## config.mk

```make
export PLATFORM = ihp-sg13g2
export DESIGN_NAME = retire_ctrl_flat
export DESIGN_NICKNAME = d
export VERILOG_FILES = /design/src/rtl/retire_ctrl_if.sv /design/src/rtl/retire_ctrl.sv /design/src/flat_wrapper.sv
export SDC_FILE = /design/constraint.sdc
export NUM_CORES = 1
export LEC_CHECK = 0
export ABC_AREA = 1
export ABC_CLOCK_PERIOD_IN_PS = 2640
export BUFFER_PORTS_ARGS = -buffer_cell sg13g2_buf_2
export CAP_MARGIN = 20
export CORE_MARGIN = 25
export CORE_UTILIZATION = 50
export DETAILED_ROUTE_END_ITERATION = 6
export GPL_TIMING_DRIVEN = 0
export PLACE_DENSITY_LB_ADDON = 0.1
export REMOVE_ABC_BUFFERS = 1
export SLEW_MARGIN = 20
export SYNTH_ARGS = -nofsm -noshare
export SYNTH_HDL_FRONTEND = slang
export SYNTH_SLANG_ARGS = --single-unit
```

## constraint.sdc

```tcl
create_clock -name clock -period 2.64 [get_ports clock]
set_clock_uncertainty 0.1 [all_clocks]
set_input_delay 0.66 -clock clock [delete_from_list [all_inputs] [get_ports clock]]
set_output_delay 0.66 -clock clock [all_outputs]
set_load 0.05 [all_outputs]
```

## src/rtl/retire_ctrl_if.sv

```systemverilog
// ROB-head, retire-write and store-port signals of the retire controller.
// The master side is the environment (ROB and memory); the slave side is retire_ctrl.
interface retire_ctrl_if #(
  parameter int unsigned COUNT_WIDTH = 32
);
  logic                   rob_head_valid;
  logic                   rob_head_complete;
  logic [4:0]             rob_head_dest;
  logic [63:0]            rob_head_value;
  logic                   rob_head_reg_valid;
  logic                   rob_head_is_store;
  logic [63:0]            rob_head_mem_addr;
  logic                   rob_head_mispredict;
  logic                   mem_ack;
  logic                   rob_retire;
  logic                   retire_valid;
  logic [4:0]             retire_dest;
  logic [63:0]            retire_value;
  logic                   mem_req;
  logic [63:0]            mem_addr;
  logic [63:0]            mem_data;
  logic                   flush;
  logic [COUNT_WIDTH-1:0] retire_count;

  modport master (
    output rob_head_valid, rob_head_complete, rob_head_dest, rob_head_value,
           rob_head_reg_valid, rob_head_is_store, rob_head_mem_addr,
           rob_head_mispredict, mem_ack,
    input  rob_retire, retire_valid, retire_dest, retire_value,
           mem_req, mem_addr, mem_data, flush, retire_count
  );

  modport slave (
    input  rob_head_valid, rob_head_complete, rob_head_dest, rob_head_value,
           rob_head_reg_valid, rob_head_is_store, rob_head_mem_addr,
           rob_head_mispredict, mem_ack,
    output rob_retire, retire_valid, retire_dest, retire_value,
           mem_req, mem_addr, mem_data, flush, retire_count
  );
endinterface

```

## src/rtl/retire_ctrl.sv

```systemverilog
// Retire controller: commits the ROB head, holds stores until the memory
// write handshake completes, and raises a fixed-length flush on mispredicts.
module retire_ctrl #(
  parameter int unsigned FLUSH_CYCLES = 2,
  parameter int unsigned COUNT_WIDTH  = 32
) (
  input logic         clock,
  input logic         reset,
  retire_ctrl_if.slave bus
);
  localparam int unsigned FCW = $clog2(FLUSH_CYCLES + 1);

  typedef enum logic [1:0] {RUN, ST_WAIT, FLUSH} state_t;

  state_t                 state_q, state_d;
  logic                   retire_valid_q, retire_valid_d;
  logic [4:0]             retire_dest_q, retire_dest_d;
  logic [63:0]            retire_value_q, retire_value_d;
  logic                   mem_req_q, mem_req_d;
  logic [63:0]            mem_addr_q, mem_addr_d;
  logic [63:0]            mem_data_q, mem_data_d;
  logic                   flush_q, flush_d;
  logic [FCW-1:0]         fcnt_q, fcnt_d;
  logic [COUNT_WIDTH-1:0] count_q, count_d;
  logic                   pop;
  logic                   ready;

  assign ready = bus.rob_head_valid & bus.rob_head_complete;

  always_comb begin
    state_d        = state_q;
    retire_valid_d = 1'b0;
    retire_dest_d  = '0;
    retire_value_d = '0;
    mem_req_d      = mem_req_q;
    mem_addr_d     = mem_addr_q;
    mem_data_d     = mem_data_q;
    flush_d        = flush_q;
    fcnt_d         = fcnt_q;
    count_d        = count_q;
    pop            = 1'b0;

    unique case (state_q)
      RUN: begin
        if (ready) begin
          if (bus.rob_head_is_store) begin
            mem_req_d  = 1'b1;
            mem_addr_d = bus.rob_head_mem_addr;
            mem_data_d = bus.rob_head_value;
            state_d    = ST_WAIT;
          end else begin
            pop            = 1'b1;
            count_d        = count_q + COUNT_WIDTH'(1);
            retire_valid_d = bus.rob_head_reg_valid;
            // dest/value stay zero unless a register write actually happens
            if (bus.rob_head_reg_valid) begin
              retire_dest_d  = bus.rob_head_dest;
              retire_value_d = bus.rob_head_value;
            end
            if (bus.rob_head_mispredict) begin
              flush_d = 1'b1;
              fcnt_d  = FCW'(FLUSH_CYCLES);
              state_d = FLUSH;
            end
          end
        end
      end
      ST_WAIT: begin
        if (bus.mem_ack) begin
          pop        = 1'b1;
          count_d    = count_q + COUNT_WIDTH'(1);
          mem_req_d  = 1'b0;
          mem_addr_d = '0;
          mem_data_d = '0;
          state_d    = RUN;
        end
      end
      FLUSH: begin
        if (fcnt_q == FCW'(1)) begin
          flush_d = 1'b0;
          state_d = RUN;
        end else begin
          fcnt_d = fcnt_q - FCW'(1);
        end
      end
      default: state_d = RUN;
    endcase
  end

  always_ff @(posedge clock) begin
    if (reset) begin
      state_q        <= RUN;
      retire_valid_q <= 1'b0;
      retire_dest_q  <= '0;
      retire_value_q <= '0;
      mem_req_q      <= 1'b0;
      mem_addr_q     <= '0;
      mem_data_q     <= '0;
      flush_q        <= 1'b0;
      fcnt_q         <= '0;
      count_q        <= '0;
    end else begin
      state_q        <= state_d;
      retire_valid_q <= retire_valid_d;
      retire_dest_q  <= retire_dest_d;
      retire_value_q <= retire_value_d;
      mem_req_q      <= mem_req_d;
      mem_addr_q     <= mem_addr_d;
      mem_data_q     <= mem_data_d;
      flush_q        <= flush_d;
      fcnt_q         <= fcnt_d;
      count_q        <= count_d;
    end
  end

  assign bus.rob_retire   = pop & ~reset;
  assign bus.retire_valid = retire_valid_q;
  assign bus.retire_dest  = retire_dest_q;
  assign bus.retire_value = retire_value_q;
  assign bus.mem_req      = mem_req_q;
  assign bus.mem_addr     = mem_addr_q;
  assign bus.mem_data     = mem_data_q;
  assign bus.flush        = flush_q;
  assign bus.retire_count = count_q;
endmodule

```

## src/flat_wrapper.sv

```systemverilog
// flat-port wrapper written by rule: the top's interface ports become plain ports
module retire_ctrl_flat 
#(
  parameter int unsigned FLUSH_CYCLES = 2,
  parameter int unsigned COUNT_WIDTH  = 32
)
  (clock, reset, bus_rob_head_valid, bus_rob_head_complete, bus_rob_head_dest, bus_rob_head_value, bus_rob_head_reg_valid, bus_rob_head_is_store, bus_rob_head_mem_addr, bus_rob_head_mispredict, bus_mem_ack, bus_rob_retire, bus_retire_valid, bus_retire_dest, bus_retire_value, bus_mem_req, bus_mem_addr, bus_mem_data, bus_flush, bus_retire_count);
  retire_ctrl_if #(.COUNT_WIDTH(COUNT_WIDTH)) bus_i ();
  input logic clock;
  input logic reset;
  input wire logic [$bits(bus_i.rob_head_valid)-1:0] bus_rob_head_valid;
  input wire logic [$bits(bus_i.rob_head_complete)-1:0] bus_rob_head_complete;
  input wire logic [$bits(bus_i.rob_head_dest)-1:0] bus_rob_head_dest;
  input wire logic [$bits(bus_i.rob_head_value)-1:0] bus_rob_head_value;
  input wire logic [$bits(bus_i.rob_head_reg_valid)-1:0] bus_rob_head_reg_valid;
  input wire logic [$bits(bus_i.rob_head_is_store)-1:0] bus_rob_head_is_store;
  input wire logic [$bits(bus_i.rob_head_mem_addr)-1:0] bus_rob_head_mem_addr;
  input wire logic [$bits(bus_i.rob_head_mispredict)-1:0] bus_rob_head_mispredict;
  input wire logic [$bits(bus_i.mem_ack)-1:0] bus_mem_ack;
  output wire logic [$bits(bus_i.rob_retire)-1:0] bus_rob_retire;
  output wire logic [$bits(bus_i.retire_valid)-1:0] bus_retire_valid;
  output wire logic [$bits(bus_i.retire_dest)-1:0] bus_retire_dest;
  output wire logic [$bits(bus_i.retire_value)-1:0] bus_retire_value;
  output wire logic [$bits(bus_i.mem_req)-1:0] bus_mem_req;
  output wire logic [$bits(bus_i.mem_addr)-1:0] bus_mem_addr;
  output wire logic [$bits(bus_i.mem_data)-1:0] bus_mem_data;
  output wire logic [$bits(bus_i.flush)-1:0] bus_flush;
  output wire logic [$bits(bus_i.retire_count)-1:0] bus_retire_count;
  assign bus_i.rob_head_valid = bus_rob_head_valid;
  assign bus_i.rob_head_complete = bus_rob_head_complete;
  assign bus_i.rob_head_dest = bus_rob_head_dest;
  assign bus_i.rob_head_value = bus_rob_head_value;
  assign bus_i.rob_head_reg_valid = bus_rob_head_reg_valid;
  assign bus_i.rob_head_is_store = bus_rob_head_is_store;
  assign bus_i.rob_head_mem_addr = bus_rob_head_mem_addr;
  assign bus_i.rob_head_mispredict = bus_rob_head_mispredict;
  assign bus_i.mem_ack = bus_mem_ack;
  assign bus_rob_retire = bus_i.rob_retire;
  assign bus_retire_valid = bus_i.retire_valid;
  assign bus_retire_dest = bus_i.retire_dest;
  assign bus_retire_value = bus_i.retire_value;
  assign bus_mem_req = bus_i.mem_req;
  assign bus_mem_addr = bus_i.mem_addr;
  assign bus_mem_data = bus_i.mem_data;
  assign bus_flush = bus_i.flush;
  assign bus_retire_count = bus_i.retire_count;
  retire_ctrl #(.FLUSH_CYCLES(FLUSH_CYCLES), .COUNT_WIDTH(COUNT_WIDTH)) u_core (.clock(clock), .reset(reset), .bus(bus_i));
endmodule
```

## ihp-sg13g2_excerpts/config.mk

```make
# Excerpt of ihp-sg13g2/config.mk
# The design's config.mk overrides what is set with ?=.
export DONT_USE_CELLS += \
sg13g2_lgcp_1 \
sg13g2_sighold \
sg13g2_slgcp_1 \
sg13g2_dfrbp_2
export MIN_ROUTING_LAYER    ?= Metal2
export MAX_ROUTING_LAYER    ?= Metal5
```

## ihp-sg13g2_excerpts/tech.lef

```lef
# Excerpt of ihp-sg13g2/lef/sg13g2_tech.lef
LAYER Metal1
  TYPE ROUTING ;
  DIRECTION HORIZONTAL ;
  PITCH 0.42 ;
  WIDTH 0.16 ;
END Metal1
LAYER Metal2
  TYPE ROUTING ;
  DIRECTION VERTICAL ;
  PITCH 0.48 ;
  WIDTH 0.20 ;
END Metal2
LAYER Metal3
  TYPE ROUTING ;
  DIRECTION HORIZONTAL ;
  PITCH 0.42 ;
  WIDTH 0.20 ;
END Metal3
LAYER Metal4
  TYPE ROUTING ;
  DIRECTION VERTICAL ;
  PITCH 0.48 ;
  WIDTH 0.20 ;
END Metal4
LAYER Metal5
  TYPE ROUTING ;
  DIRECTION HORIZONTAL ;
  PITCH 0.42 ;
  WIDTH 0.20 ;
END Metal5
# Excerpt of ihp-sg13g2/lef/sg13g2_stdcell.lef
SITE CoreSite
  CLASS CORE ;
  SIZE 0.48 BY 3.78 ;
END CoreSite
```

## ihp-sg13g2_excerpts/setRC.tcl

```tcl
# Excerpt of ihp-sg13g2/setRC.tcl
# Resistance in kohm and capacitance in pF, per um of wire. Final timing uses extracted values instead.
set_layer_rc -layer Metal2 -resistance 2.53519E-03 -capacitance 1.69121E-04
set_layer_rc -layer Metal3 -resistance 1.54329E-03 -capacitance 1.82832E-04
set_layer_rc -layer Metal4 -resistance 6.31424E-04 -capacitance 1.66454E-04
set_layer_rc -layer Metal5 -resistance 6.84051E-04 -capacitance 8.57431E-05
set_wire_rc -signal -resistance 2.07259E-03 -capacitance 1.73072E-04
set_wire_rc -clock -resistance 2.48603E-03 -capacitance 1.44812E-04
```

## ihp-sg13g2_excerpts/cells.lib

```liberty
/* Parts of the Liberty data used for synthesis and timing (excerpt, values as in the source).
   Cells: for some kinds of gate, the type with the most instances after synthesis of the first run.
   It also covers part of the worst setup path after layout of the first run. Delay tables are given
   for some arcs of that path. Further tables are examples, with their first few index points only.
   Other cells, attributes and tables are omitted. */
/* ihp-sg13g2/lib/sg13g2_stdcell_typ_1p20V_25C.lib */
library (sg13g2_stdcell_typ_1p20V_25C) {
  delay_model : table_lookup;
  capacitive_load_unit (1,pf);
  leakage_power_unit : "1pW";
  time_unit : "1ns";
  voltage_unit : "1V";
  nom_temperature : 25;
  nom_voltage : 1.2;
  operating_conditions (sg13g2_stdcell_typ_1p20V_25C) {
    process : 1;
    temperature : 25;
    voltage : 1.2;
  }
  power_lut_template (POWER_7x7ds1) {
    variable_1 : input_transition_time;
    variable_2 : total_output_net_capacitance;
  }
  lu_table_template (TIMING_DELAY_7x7ds1) {
    variable_1 : input_net_transition;
    variable_2 : total_output_net_capacitance;
  }
  power_lut_template (passive_POWER_7x1ds1) {
    variable_1 : input_transition_time;
  }
  cell (sg13g2_a22oi_1) {
    area : 10.8486;
    cell_leakage_power : 138.865;
    pin (Y) {
      direction : "output";
      function : "!((A1*A2)+(B1*B2))";
      internal_power () {
        related_pin : "B2";
        rise_power (POWER_7x7ds1) {
          index_1 ("0.0186, 0.0966, 0.174");
          index_2 ("0.001, 0.0234");
          values ( \
            "0.00281697, 0.00308297", \
            "0.0025287, 0.00283682", \
            "0.00258575, 0.00281569" \
          );
        }
      }
    }
    pin (A1) {
      direction : "input";
      capacitance : 0.00310361;
      rise_capacitance : 0.00308057;
      fall_capacitance : 0.00312665;
    }
    pin (A2) {
      direction : "input";
      capacitance : 0.00309569;
      rise_capacitance : 0.00314706;
      fall_capacitance : 0.00304433;
    }
    pin (B1) {
      direction : "input";
      capacitance : 0.00303787;
      rise_capacitance : 0.00317505;
      fall_capacitance : 0.0029007;
    }
    pin (B2) {
      direction : "input";
      capacitance : 0.00301539;
      rise_capacitance : 0.00307879;
      fall_capacitance : 0.002952;
    }
  }
  cell (sg13g2_buf_1) {
    area : 7.2576;
    cell_leakage_power : 110.317;
    pin (X) {
      direction : "output";
      function : "A";
      timing () {
        related_pin : "A";
        timing_sense : positive_unate;
        timing_type : combinational;
        cell_rise (TIMING_DELAY_7x7ds1) {
          index_1 ("0.0186, 0.0966, 0.174, 0.3294, 0.6408, 1.263, 2.5074");
          index_2 ("0.001, 0.0234, 0.039, 0.0648, 0.108, 0.18, 0.3");
          values ( \
            "0.0497009, 0.115315, 0.158891, 0.230819, 0.350969, 0.551218, 0.884669", \
            "0.0829743, 0.149228, 0.192875, 0.26469, 0.385024, 0.585176, 0.91895", \
            "0.103788, 0.170779, 0.214343, 0.286279, 0.406452, 0.606907, 0.940268", \
            "0.132908, 0.202704, 0.246186, 0.317797, 0.437829, 0.63809, 0.971759", \
            "0.172056, 0.249008, 0.292117, 0.363637, 0.483223, 0.683356, 1.01661", \
            "0.224761, 0.315172, 0.358203, 0.429152, 0.5489, 0.747993, 1.08054", \
            "0.295565, 0.406667, 0.45348, 0.525325, 0.64542, 0.845755, 1.1786" \
          );
        }
      }
    }
    pin (A) {
      direction : "input";
      capacitance : 0.00226339;
      rise_capacitance : 0.00229273;
      fall_capacitance : 0.00223405;
    }
  }
  cell (sg13g2_dfrbpq_1) {
    area : 48.9888;
    cell_leakage_power : 510.516;
    pin (Q) {
      direction : "output";
      function : "IQ";
    }
    pin (CLK) {
      direction : "input";
      capacitance : 0.00276968;
      rise_capacitance : 0.00296935;
      fall_capacitance : 0.00253673;
      internal_power () {
        rise_power (passive_POWER_7x1ds1) {
          index_1 ("0.0186, 0.0966, 0.174");
          values ( \
            "0.0110468, 0.0106605, 0.0106869" \
          );
        }
      }
    }
    pin (D) {
      direction : "input";
      capacitance : 0.00141962;
      rise_capacitance : 0.00140953;
      fall_capacitance : 0.00142972;
    }
    pin (RESET_B) {
      direction : "input";
      capacitance : 0.00508666;
      rise_capacitance : 0.00509659;
      fall_capacitance : 0.00507838;
    }
    ff (IQ,IQN) {
      clear : "RESET_B'";
      clocked_on : "CLK";
      next_state : "D";
    }
  }
  cell (sg13g2_inv_1) {
    area : 5.4432;
    pin (Y) {
      direction : "output";
      function : "!(A)";
      timing () {
        related_pin : "A";
        timing_sense : negative_unate;
        timing_type : combinational;
        cell_rise (TIMING_DELAY_7x7ds1) {
          index_1 ("0.0186, 0.0966, 0.174, 0.3294, 0.6408, 1.263, 2.5074");
          index_2 ("0.001, 0.0234, 0.039, 0.0648, 0.108, 0.18, 0.3");
          values ( \
            "0.0205647, 0.0848969, 0.128137, 0.199515, 0.318905, 0.518173, 0.849492", \
            "0.0398334, 0.127379, 0.172342, 0.243951, 0.363448, 0.563548, 0.894211", \
            "0.0494593, 0.16103, 0.211237, 0.285953, 0.405855, 0.604919, 0.93662", \
            "0.06145, 0.213087, 0.276414, 0.363301, 0.491278, 0.693125, 1.02497", \
            "0.0755205, 0.288689, 0.374069, 0.487653, 0.64212, 0.86334, 1.20383", \
            "0.0904964, 0.386189, 0.508826, 0.663145, 0.869187, 1.1435, 1.52963", \
            "0.103076, 0.507299, 0.680755, 0.904929, 1.19043, 1.56201, 2.05537" \
          );
        }
      }
    }
    pin (A) {
      direction : "input";
      capacitance : 0.00286745;
      rise_capacitance : 0.0029192;
      fall_capacitance : 0.00281571;
    }
  }
  cell (sg13g2_nand3_1) {
    area : 9.072;
    pin (Y) {
      direction : "output";
      function : "!(A*B*C)";
      timing () {
        related_pin : "B";
        timing_sense : negative_unate;
        timing_type : combinational;
        cell_rise (TIMING_DELAY_7x7ds1) {
          index_1 ("0.0186, 0.0966, 0.174, 0.3294, 0.6408, 1.263, 2.5074");
          index_2 ("0.001, 0.0234, 0.039, 0.0648, 0.108, 0.18, 0.3");
          values ( \
            "0.0295372, 0.0930953, 0.136422, 0.208544, 0.327595, 0.527243, 0.85908", \
            "0.057047, 0.136423, 0.18092, 0.252667, 0.372284, 0.571684, 0.903882", \
            "0.0721303, 0.171405, 0.220565, 0.294749, 0.414805, 0.614123, 0.946171", \
            "0.0919035, 0.226326, 0.287454, 0.373062, 0.500542, 0.702267, 1.03455", \
            "0.116275, 0.306293, 0.388494, 0.499949, 0.652717, 0.873069, 1.21365", \
            "0.142293, 0.409546, 0.527117, 0.676919, 0.880621, 1.15463, 1.53984", \
            "0.164137, 0.535143, 0.703779, 0.922972, 1.20536, 1.57533, 2.06682" \
          );
        }
      }
    }
    pin (A) {
      direction : "input";
      capacitance : 0.00287977;
      rise_capacitance : 0.00291574;
      fall_capacitance : 0.0028438;
    }
    pin (B) {
      direction : "input";
      capacitance : 0.00300949;
      rise_capacitance : 0.00311491;
      fall_capacitance : 0.00290407;
    }
    pin (C) {
      direction : "input";
      capacitance : 0.00297917;
      rise_capacitance : 0.00310025;
      fall_capacitance : 0.00285809;
    }
  }
  cell (sg13g2_nor2_1) {
    area : 7.2576;
    cell_leakage_power : 82.9235;
    pin (Y) {
      direction : "output";
      function : "!(A+B)";
    }
    pin (A) {
      direction : "input";
      capacitance : 0.00304068;
      rise_capacitance : 0.00301218;
      fall_capacitance : 0.00306918;
    }
    pin (B) {
      direction : "input";
      capacitance : 0.00291906;
      rise_capacitance : 0.00299277;
      fall_capacitance : 0.00284534;
    }
  }
}
```

The excerpt's cells in the synthesized netlist of the first run
cells by type
  cell type         count  total area (um^2)
  dfrbpq_1          236    11561.4
  nor2_1            162    1175.7
  a22oi_1           121    1312.7
  buf_1             53     384.7
  inv_1             41     223.2
  nand3_1           8      72.6
  other types (17)  198    1779.9
  total             819    16510.1

Worst setup path after layout of the first run, arc by arc
Extracted parasitics: loads include the wires, and delays are computed at the effective capacitance, not at the whole load.

start of the path
  path type = input to register
  input arrival = 0.6600 ns

arcs
  cell type  arc     transitions   wire delay to the input (ns)  input slew (ns)  fanout  load capacitance (pF)  cell delay (ns)  arrival at the output (ns)
  buf_2      A -> X  rise -> rise  0.0000                        0.0001           3       0.0323                 0.0941           0.7542
  buf_1      A -> X  rise -> rise  0.0002                        0.0745           6       0.0464                 0.2025           0.9569
  buf_2      A -> X  rise -> rise  0.0013                        0.1938           8       0.0486                 0.1971           1.1553
  buf_1      A -> X  rise -> rise  0.0002                        0.1069           8       0.0474                 0.2185           1.3740
  inv_2      A -> Y  rise -> fall  0.0006                        0.1978           8       0.0452                 0.1546           1.5292
  nand3_1    B -> Y  fall -> rise  0.0003                        0.1275           1       0.0035                 0.0730           1.6024
  nor2_1     A -> Y  rise -> fall  0.0000                        0.0521           2       0.0113                 0.0639           1.6664
  inv_1      A -> Y  fall -> rise  0.0002                        0.0509           1       0.0025                 0.0335           1.7001
  buf_1      A -> X  rise -> rise  0.0000                        0.0248           4       0.0240                 0.1192           1.8193
  buf_1      A -> X  rise -> rise  0.0004                        0.1038           4       0.0331                 0.1781           1.9977
  buf_1      A -> X  rise -> rise  0.0005                        0.1407           6       0.0363                 0.1968           2.1950
  buf_1      A -> X  rise -> rise  0.0012                        0.1538           8       0.0447                 0.2241           2.4202
  nor2b_1    A -> Y  rise -> fall  0.0014                        0.1875           1       0.0041                 0.0699           2.4915

end of the path
  arrival time = 2.4916 ns
  data required time = 2.7032 ns
  path slack = 0.2116 ns

==> flow_summary.yaml, run 1 <==
die:
  dieArea_sq_um: 53700
  core_region_area_sq_um: 32100
  die_w_microns: 232
  io_pins: 374
  rows: 47
  tapcell.inserted: 0
  floorplan.die.height_microns: 232
  initial_core_util_pct: 51.4
global_route:
  grt.metal3_usage_pct: 17.9
  globalRoutemetal2Util_pct: 25.5
  gr-usage-all-layers_pct: 10.7
  grt_use_metal4_pct: 0
  grt_start_max_net_pins: 9
  grt_pass1_vias: 7962
  grt_antenna_before_repair: 0
  layer_carrying_the_most_global_route_usage: "Metal2"
  grt_pass1_wl_microns: 63700
  gr-total-overflow: 0
placed_design:
  detailedPlacementHpwl_microns: 36500
  placement.io_buffers: 373
  dpl-instance-area_sq_um: 21800
  number_of_cells_after_detailed_placement: 1456
  gp_congestion: 0.591
layout:
  commonest_cells_after_routing_fill_and_taps_aside: "sg13g2_buf_2, sg13g2_dfrbpq_1, sg13g2_tiehi"
  num-fill-cells: 1440
  layout.nets: 1638
  num_antenna_cells: 0
  utilization_pct: 73.1
  mostFrequentLayoutCell: "sg13g2_buf_2"
  final_design_area_no_fill_sq_um: 23500
  layoutNonFillerInstCount: 1498
  drive_gt1_share_pct: 28.9
  areaGrowthSynthToFinish_pct: 42.3
detailed_routing:
  drt_pass1_iterations: 4
  route.vias.total: 7599
  route.antenna.remaining_nets: 0
  dr.first_iter.drc_count: 401
  drt_drc_violations_left: 0
  overall_routed_net_length_microns: 44900
  route.detailed.wl_per_inst_microns: 29.9
  post_drt_via_cell_ratio: 5.07
sta:
  min_period_over_period_pct: 92.0
  timing_worst_slew_pin_value_ns: 0.330
  finalHoldViolations: 0
  fin_setup_tns_ns: 0
  drv_fanout: 0
  timing.fmax_ghz: 0.412
  number_of_slew_limit_violations_in_the_final_report: 0
  max_transition_margin_pct: 86.8
  setup_repair_after_global_routing_missed_its_margin: "false"
  final.min_clock_period_ns: 2.43
  timing.final.setup_violations: 0
clock_tree:
  worst_setup_hold_path_clk_slew_ns: 0.03
  cts.root.buffer_cell: "sg13g2_buf_8"
  ctsHtreeMaxLevel: 3
  tritoncts: "built"
  post-cts-setup-buffers: 0
  clock_path_buffers: 3
  numCtsBuffers: 39
  clock_sinks: 236
  cts.repair.resized: 0
  cts_hold_repair.buffers: 0
  clkLatencyLatePin_ns: 0.29
power:
  p_comb_share_pct: 8.2
  p_clk_share_pct: 34.5
  power_switching_share_pct: 18.0
  power_frac_seq_pct: 57.2
  worst_ir_drop_vdd_v: 0.00667
  cellInternalPower_uw: 7250
  powerDensity_nw_per_um2: 377
  switchingPower_uw: 1600
  power.static_leakage_uw: 0.701
  fin_total_pwr_uw: 8850
synthesis:
  netlist_area_sq_um: 16500
  seq_area_frac_synth_pct: 70.0
  yosysUniqueCellTypes: 23
  gate_count_after_technology_mapping: 819
  ys_seq_elements: 236
  warnings_from_yosys: 1
  postSynthAreaPerCell_sq_um: 20.2
run_status:
  outcome: "complete, no violations"
worst_hold_path:
  timing.hold.worst.class: "flop to flop"
  worst_hold_startpoint: "u_core.bus.flush$_SDFFE_PP0P_"
worst_setup_path:
  endpoint_class_of_the_critical_path: "flop"
  start_kind: "input pin"
  worst-setup-path-type: "input pin to flop"
  critical_path_peak_fanout: 8
  crit_arrival_ns: 2.49
  worst_path_required_time_ns: 2.70
  crit_start: "reset"
  timing.rr.start: "u_core.state_q[0]$_SDFFE_PP0P_"
run:
  drv_cap: 0
## per-layer routing
layer | wire length (microns) | up-vias
Metal1 | - | 4067
Metal3 | 21000 | 120
Metal4 | 709 | 0
Metal5 | 0 | -
Metal2 | 23100 | 3412
## flip-flops by register name, summed over array words and instances, names as in the netlist
| signal | flops |
|---|---|
| u_core.bus.mem_addr | 64 |
| u_core.state_q | 2 |
| u_core.bus.mem_req | 1 |
| u_core.bus.mem_data | 64 |
| u_core.bus.retire_dest | 5 |
| u_core.bus.retire_count | 32 |
| u_core.bus.flush | 1 |
| u_core.fcnt_q | 2 |
| u_core.bus.retire_valid | 1 |
| u_core.bus.retire_value | 64 |
## cells in the mapped netlist
| cell type | n | area [sq um] |
|---|---|---|
| sg13g2_a21oi_1 | 19 | 172 |
| sg13g2_a22oi_1 | 121 | 1310 |
| sg13g2_and2_1 | 1 | 9.07 |
| sg13g2_buf_1 | 53 | 385 |
| sg13g2_dfrbpq_1 | 236 | 11600 |
| sg13g2_inv_1 | 41 | 223 |
| sg13g2_inv_2 | 1 | 7.26 |
| sg13g2_inv_4 | 1 | 10.9 |
| sg13g2_nand2_1 | 43 | 312 |
| sg13g2_nand2_2 | 5 | 54.4 |
| sg13g2_nand2b_1 | 2 | 18.1 |
| sg13g2_nand3_1 | 8 | 72.6 |
| sg13g2_nand4_1 | 5 | 54.4 |
| sg13g2_nor2_1 | 162 | 1180 |
| sg13g2_nor2_2 | 2 | 21.8 |
| sg13g2_nor2b_1 | 76 | 689 |
| sg13g2_nor2b_2 | 3 | 38.1 |
| sg13g2_nor3_1 | 31 | 281 |
| sg13g2_nor3_2 | 4 | 65.3 |
| sg13g2_nor4_1 | 1 | 10.9 |
| sg13g2_o21ai_1 | 2 | 18.1 |
| sg13g2_or2_1 | 1 | 9.07 |
| sg13g2_tiehi | 1 | 7.26 |
## power by group through the flow
stage          Sequential [uW]  Combinational (uW)  Clock (uW)
2_1_floorplan             5300                 232           0
3_3_place_gp              5090                 750           0
3_5_place_dp              5100                 719           0
4_1_cts                   5060                 723        3070
5_1_grt                   5070                 785        3200
6_report                  5060                 729        3060
## worst paths after layout
path | cells past startpoint | slack (ns) | end
max reg2reg | 16 | 0.41 | u_core.bus.mem_addr[16]$_SDFFE_PP0P_
min reg2reg | 2 | 0.19 | u_core.bus.flush$_SDFFE_PP0P_
min | 2 | 0.19 | u_core.bus.flush$_SDFFE_PP0P_
max | 13 | 0.21 | u_core.bus.retire_value[55]$_SDFF_PP0_
## kinds of logic (layout without fill, tap and decap cells)
family          count (synthesis)  in the layout  share of synthesized area [%]
compound gates                142            142                           9.10
simple gates                  344            344                           17.0
flops                         236            236                           70.0
other cells                     1            236                         0.0440
buf+inv                        96            540                           3.79
## worst max-delay path, cell delays in order
cell and delay (ns):
sg13g2_buf_2 0.09, sg13g2_buf_1 0.20, sg13g2_buf_2 0.20, sg13g2_buf_1 0.22, sg13g2_inv_2 0.15, sg13g2_nand3_1 0.07
sg13g2_nor2_1 0.06, sg13g2_inv_1 0.03, sg13g2_buf_1 0.12, sg13g2_buf_1 0.18, sg13g2_buf_1 0.20, sg13g2_buf_1 0.22
sg13g2_nor2b_1 0.07
## metrics by stage
stage | hold slack, ns | setup slack (ns)
after floorplan | 0.171 | -2.65
after global placement | 0.177 | -6.04
after detailed placement | 0.179 | -0.254
after CTS | 0.186 | 0.0350
after global routing | 0.210 | 0.0237
final | 0.191 | 0.212
## area by class of cell
type,count,area (sq um),area share [%]
Multi-Input combinational cell,486,4320,18.4
Tie cell,236,1710,7.29
Clock inverter,1,10.9,0.0463
Timing Repair Buffer,455,3980,16.9
Sequential cell,236,11600,49.2
Inverter,43,243,1.03
Clock buffer,41,1660,7.08
Note: power is estimated with default switching activity, not from simulation.
==> run 2, diff against run 1 <==
==> constraint.sdc (replaced) <==
create_clock -name clock -period 2.64 [get_ports clock]
set_clock_uncertainty 0.1 [all_clocks]
set_input_delay 0.132 -clock clock [delete_from_list [all_inputs] [get_ports clock]]
set_output_delay 0.132 -clock clock [all_outputs]
set_load 0.05 [all_outputs]
==> run 2 against run 1 <==
Setup slack worse by 0.0069 ns. Global-route usage increased by 1.9 points. Critical path depth increased by 1. Flip-flop and latch count stayed put. Cell count increased by 9.1%. Clock power barely moved. Register-to-register slack worse by 0.04 ns. Design area rose by 9.5%. Count of clock-buffer cells in the layout stayed put. Die area unchanged. Combinational power grew 21%. Critical path type unchanged.
==> flow_summary.yaml, run 2 (synthesis results as in run 1) <==
layout:
  areaGrowthSynthToFinish_pct: 55.8
  commonest_cells_after_routing_fill_and_taps_aside: "sg13g2_buf_2, sg13g2_dfrbpq_1, sg13g2_tiehi"
  layout.nets: 1775
  utilization_pct: 80.0
  drive_gt1_share_pct: 26.4
  mostFrequentLayoutCell: "sg13g2_buf_2"
  num_antenna_cells: 0
  layoutNonFillerInstCount: 1635
clock_tree:
  clkLatencyLatePin_ns: 0.29
  numCtsBuffers: 39
  clock_sinks: 236
  tritoncts: "built"
  cts.root.buffer_cell: "sg13g2_buf_8"
  worst_setup_hold_path_clk_slew_ns: 0.03
  post-cts-setup-buffers: 0
  ctsHtreeMaxLevel: 3
  clock_path_buffers: 3
sta:
  setup_repair_after_global_routing_missed_its_margin: "false"
  drv_fanout: 0
  max_transition_margin_pct: 86.9
  timing.final.setup_violations: 0
  timing_worst_slew_pin_value_ns: 0.329
  number_of_slew_limit_violations_in_the_final_report: 0
  finalHoldViolations: 0
  timing.fmax_ghz: 0.411
  final.min_clock_period_ns: 2.44
  min_period_over_period_pct: 92.2
worst_setup_path:
  worstPathCellList: "buf_2 > buf_1 > buf_1 > buf_1 > inv_2 > nand3_1 > dlygate4sd3_1 > nor2_1 > inv_1 > buf_1 > buf_1 > buf_1 > buf_1 > nor2b_1"
  worst_reg_to_reg_cells: 16
  crit_path_max_incr_delay_ns: 0.38
  endpoint_class_of_the_critical_path: "flop"
  cp_top_family: "buffers and inverters"
  critical_path_peak_fanout: 8
  start_kind: "input pin"
  crit_buf_inv: 11
  timing.rr.start: "u_core.state_q[0]$_SDFFE_PP0P_"
  worst_path_required_time_ns: 2.70
  worst-r2r-setup-slack_ns: 0.37
  critical-path-slowest-cell: "sg13g2_dlygate4sd3_1"
  worst-setup-path-type: "input pin to flop"
  crit_path_frequent_cell: "sg13g2_buf_1"
  crit_arrival_ns: 2.50
  critical_path.reg2reg.endpoint: "u_core.bus.mem_addr[2]$_SDFFE_PP0P_"
detailed_routing:
  route.antenna.remaining_nets: 0
  route.vias.total: 8807
  drt_pass1_iterations: 5
  post_drt_via_cell_ratio: 5.39
  drt_drc_violations_left: 0
  dr.first_iter.drc_count: 608
  overall_routed_net_length_microns: 52400
  route.detailed.wl_per_inst_microns: 32.0
die:
  io_pins: 374
  core_region_area_sq_um: 32100
  floorplan.die.height_microns: 232
  tapcell.inserted: 0
  initial_core_util_pct: 51.4
  die_w_microns: 232
  dieArea_sq_um: 53700
  rows: 47
placed_design:
  number_of_cells_after_detailed_placement: 1456
  detailedPlacementHpwl_microns: 36500
  placement.io_buffers: 373
  gp_congestion: 0.591
worst_hold_path:
  timing.hold.worst.class: "input pin to flop"
  holdPathEnd: "u_core.bus.flush$_SDFFE_PP0P_"
  hold_depth: 4
  worst_hold_startpoint: "bus_rob_head_is_store"
global_route:
  grt_start_max_net_pins: 9
  grt_pass1_wl_microns: 74900
  grt_antenna_before_repair: 0
  gr-total-overflow: 0
  grt_pass1_vias: 9057
  gr-usage-all-layers_pct: 12.5
power:
  powerDensity_nw_per_um2: 352
  power.static_leakage_uw: 0.635
  worst_ir_drop_vdd_v: 0.00472
run:
  drv_cap: 0
run_status:
  outcome: "complete, no violations"
[run 2: worst min-delay path: cells and delay by family]
| kind | cells | cell delay, ns |
|---|---|---|
| buffers and inverters | 1 | 0.06 |
| and+or+nand+nor | 1 | 0.04 |
| AOI/OAI and AO/OA | 2 | 0.18 |
[run 2: worst max-delay path by stage]
stage                                               from                                endpoint  slack (ns)  depth (start not counted)
after floorplan           u_core.state_q[0]$_SDFFE_PP0P_     u_core.bus.mem_addr[0]$_SDFFE_PP0P_       -2.21                          9
after global placement    u_core.state_q[0]$_SDFFE_PP0P_    u_core.bus.mem_data[13]$_SDFFE_PP0P_       -5.56                          9
after detailed placement                           reset    u_core.bus.retire_dest[2]$_SDFF_PP0_        0.27                         13
after CTS                                          reset  u_core.bus.retire_value[55]$_SDFF_PP0_        0.21                         14
after global routing                               reset    u_core.bus.retire_dest[2]$_SDFF_PP0_        0.05                         14
final                                              reset    u_core.bus.retire_dest[2]$_SDFF_PP0_        0.20                         14
[run 2: through the flow]
| step | setup slack [ns] | setup TNS [ns] | hold slack (ns) | total power, uW | cell area, sq um |
|---|---|---|---|---|---|
| after floorplan | -2.21 | -287.82 | 0.0847 | 5530 | 17800 |
| after global placement | -5.56 | -785.59 | 0.177 | 5840 | 21200 |
| after detailed placement | 0.274 | 0 | 0.179 | 5820 | 21800 |
| after CTS | 0.210 | 0 | 0.0487 | 8990 | 25700 |
| after global routing | 0.0457 | 0 | 0.0678 | 9220 | 25700 |
| final | 0.205 | 0 | 0.0678 | 9040 | 25700 |
[run 2: final cells by class]
type	instances	area, sq um
Clock buffer	41	1660
Tie cell	236	1710
Fill cell	1160	6420
Timing Repair Buffer	592	6220
Multi-Input combinational cell	486	4320
Inverter	43	243
Sequential cell	236	11600
Clock inverter	1	10.9
[run 2: power by group]
group | internal [uW] | switching, uW | total [uW]
Sequential | 5020 | 48.4 | 5070
Combinational | 329 | 554 | 883
Clock | 2010 | 1080 | 3090
Total | 7360 | 1680 | 9040
[run 2: layer usage]
metal	track usage (%)	wire length, microns
Metal2	30.8	27000
Metal3	19.2	22700
Metal4	1.46	2720
Metal5	0	0
[run 2: timing repair]
item / in CTS / in global routing
endpoints found under the hold margin: 199 / 0
gates resized for setup: 0 / 1
hold buffers: 137 / 0
endpoints found under the setup margin: 0 / 5
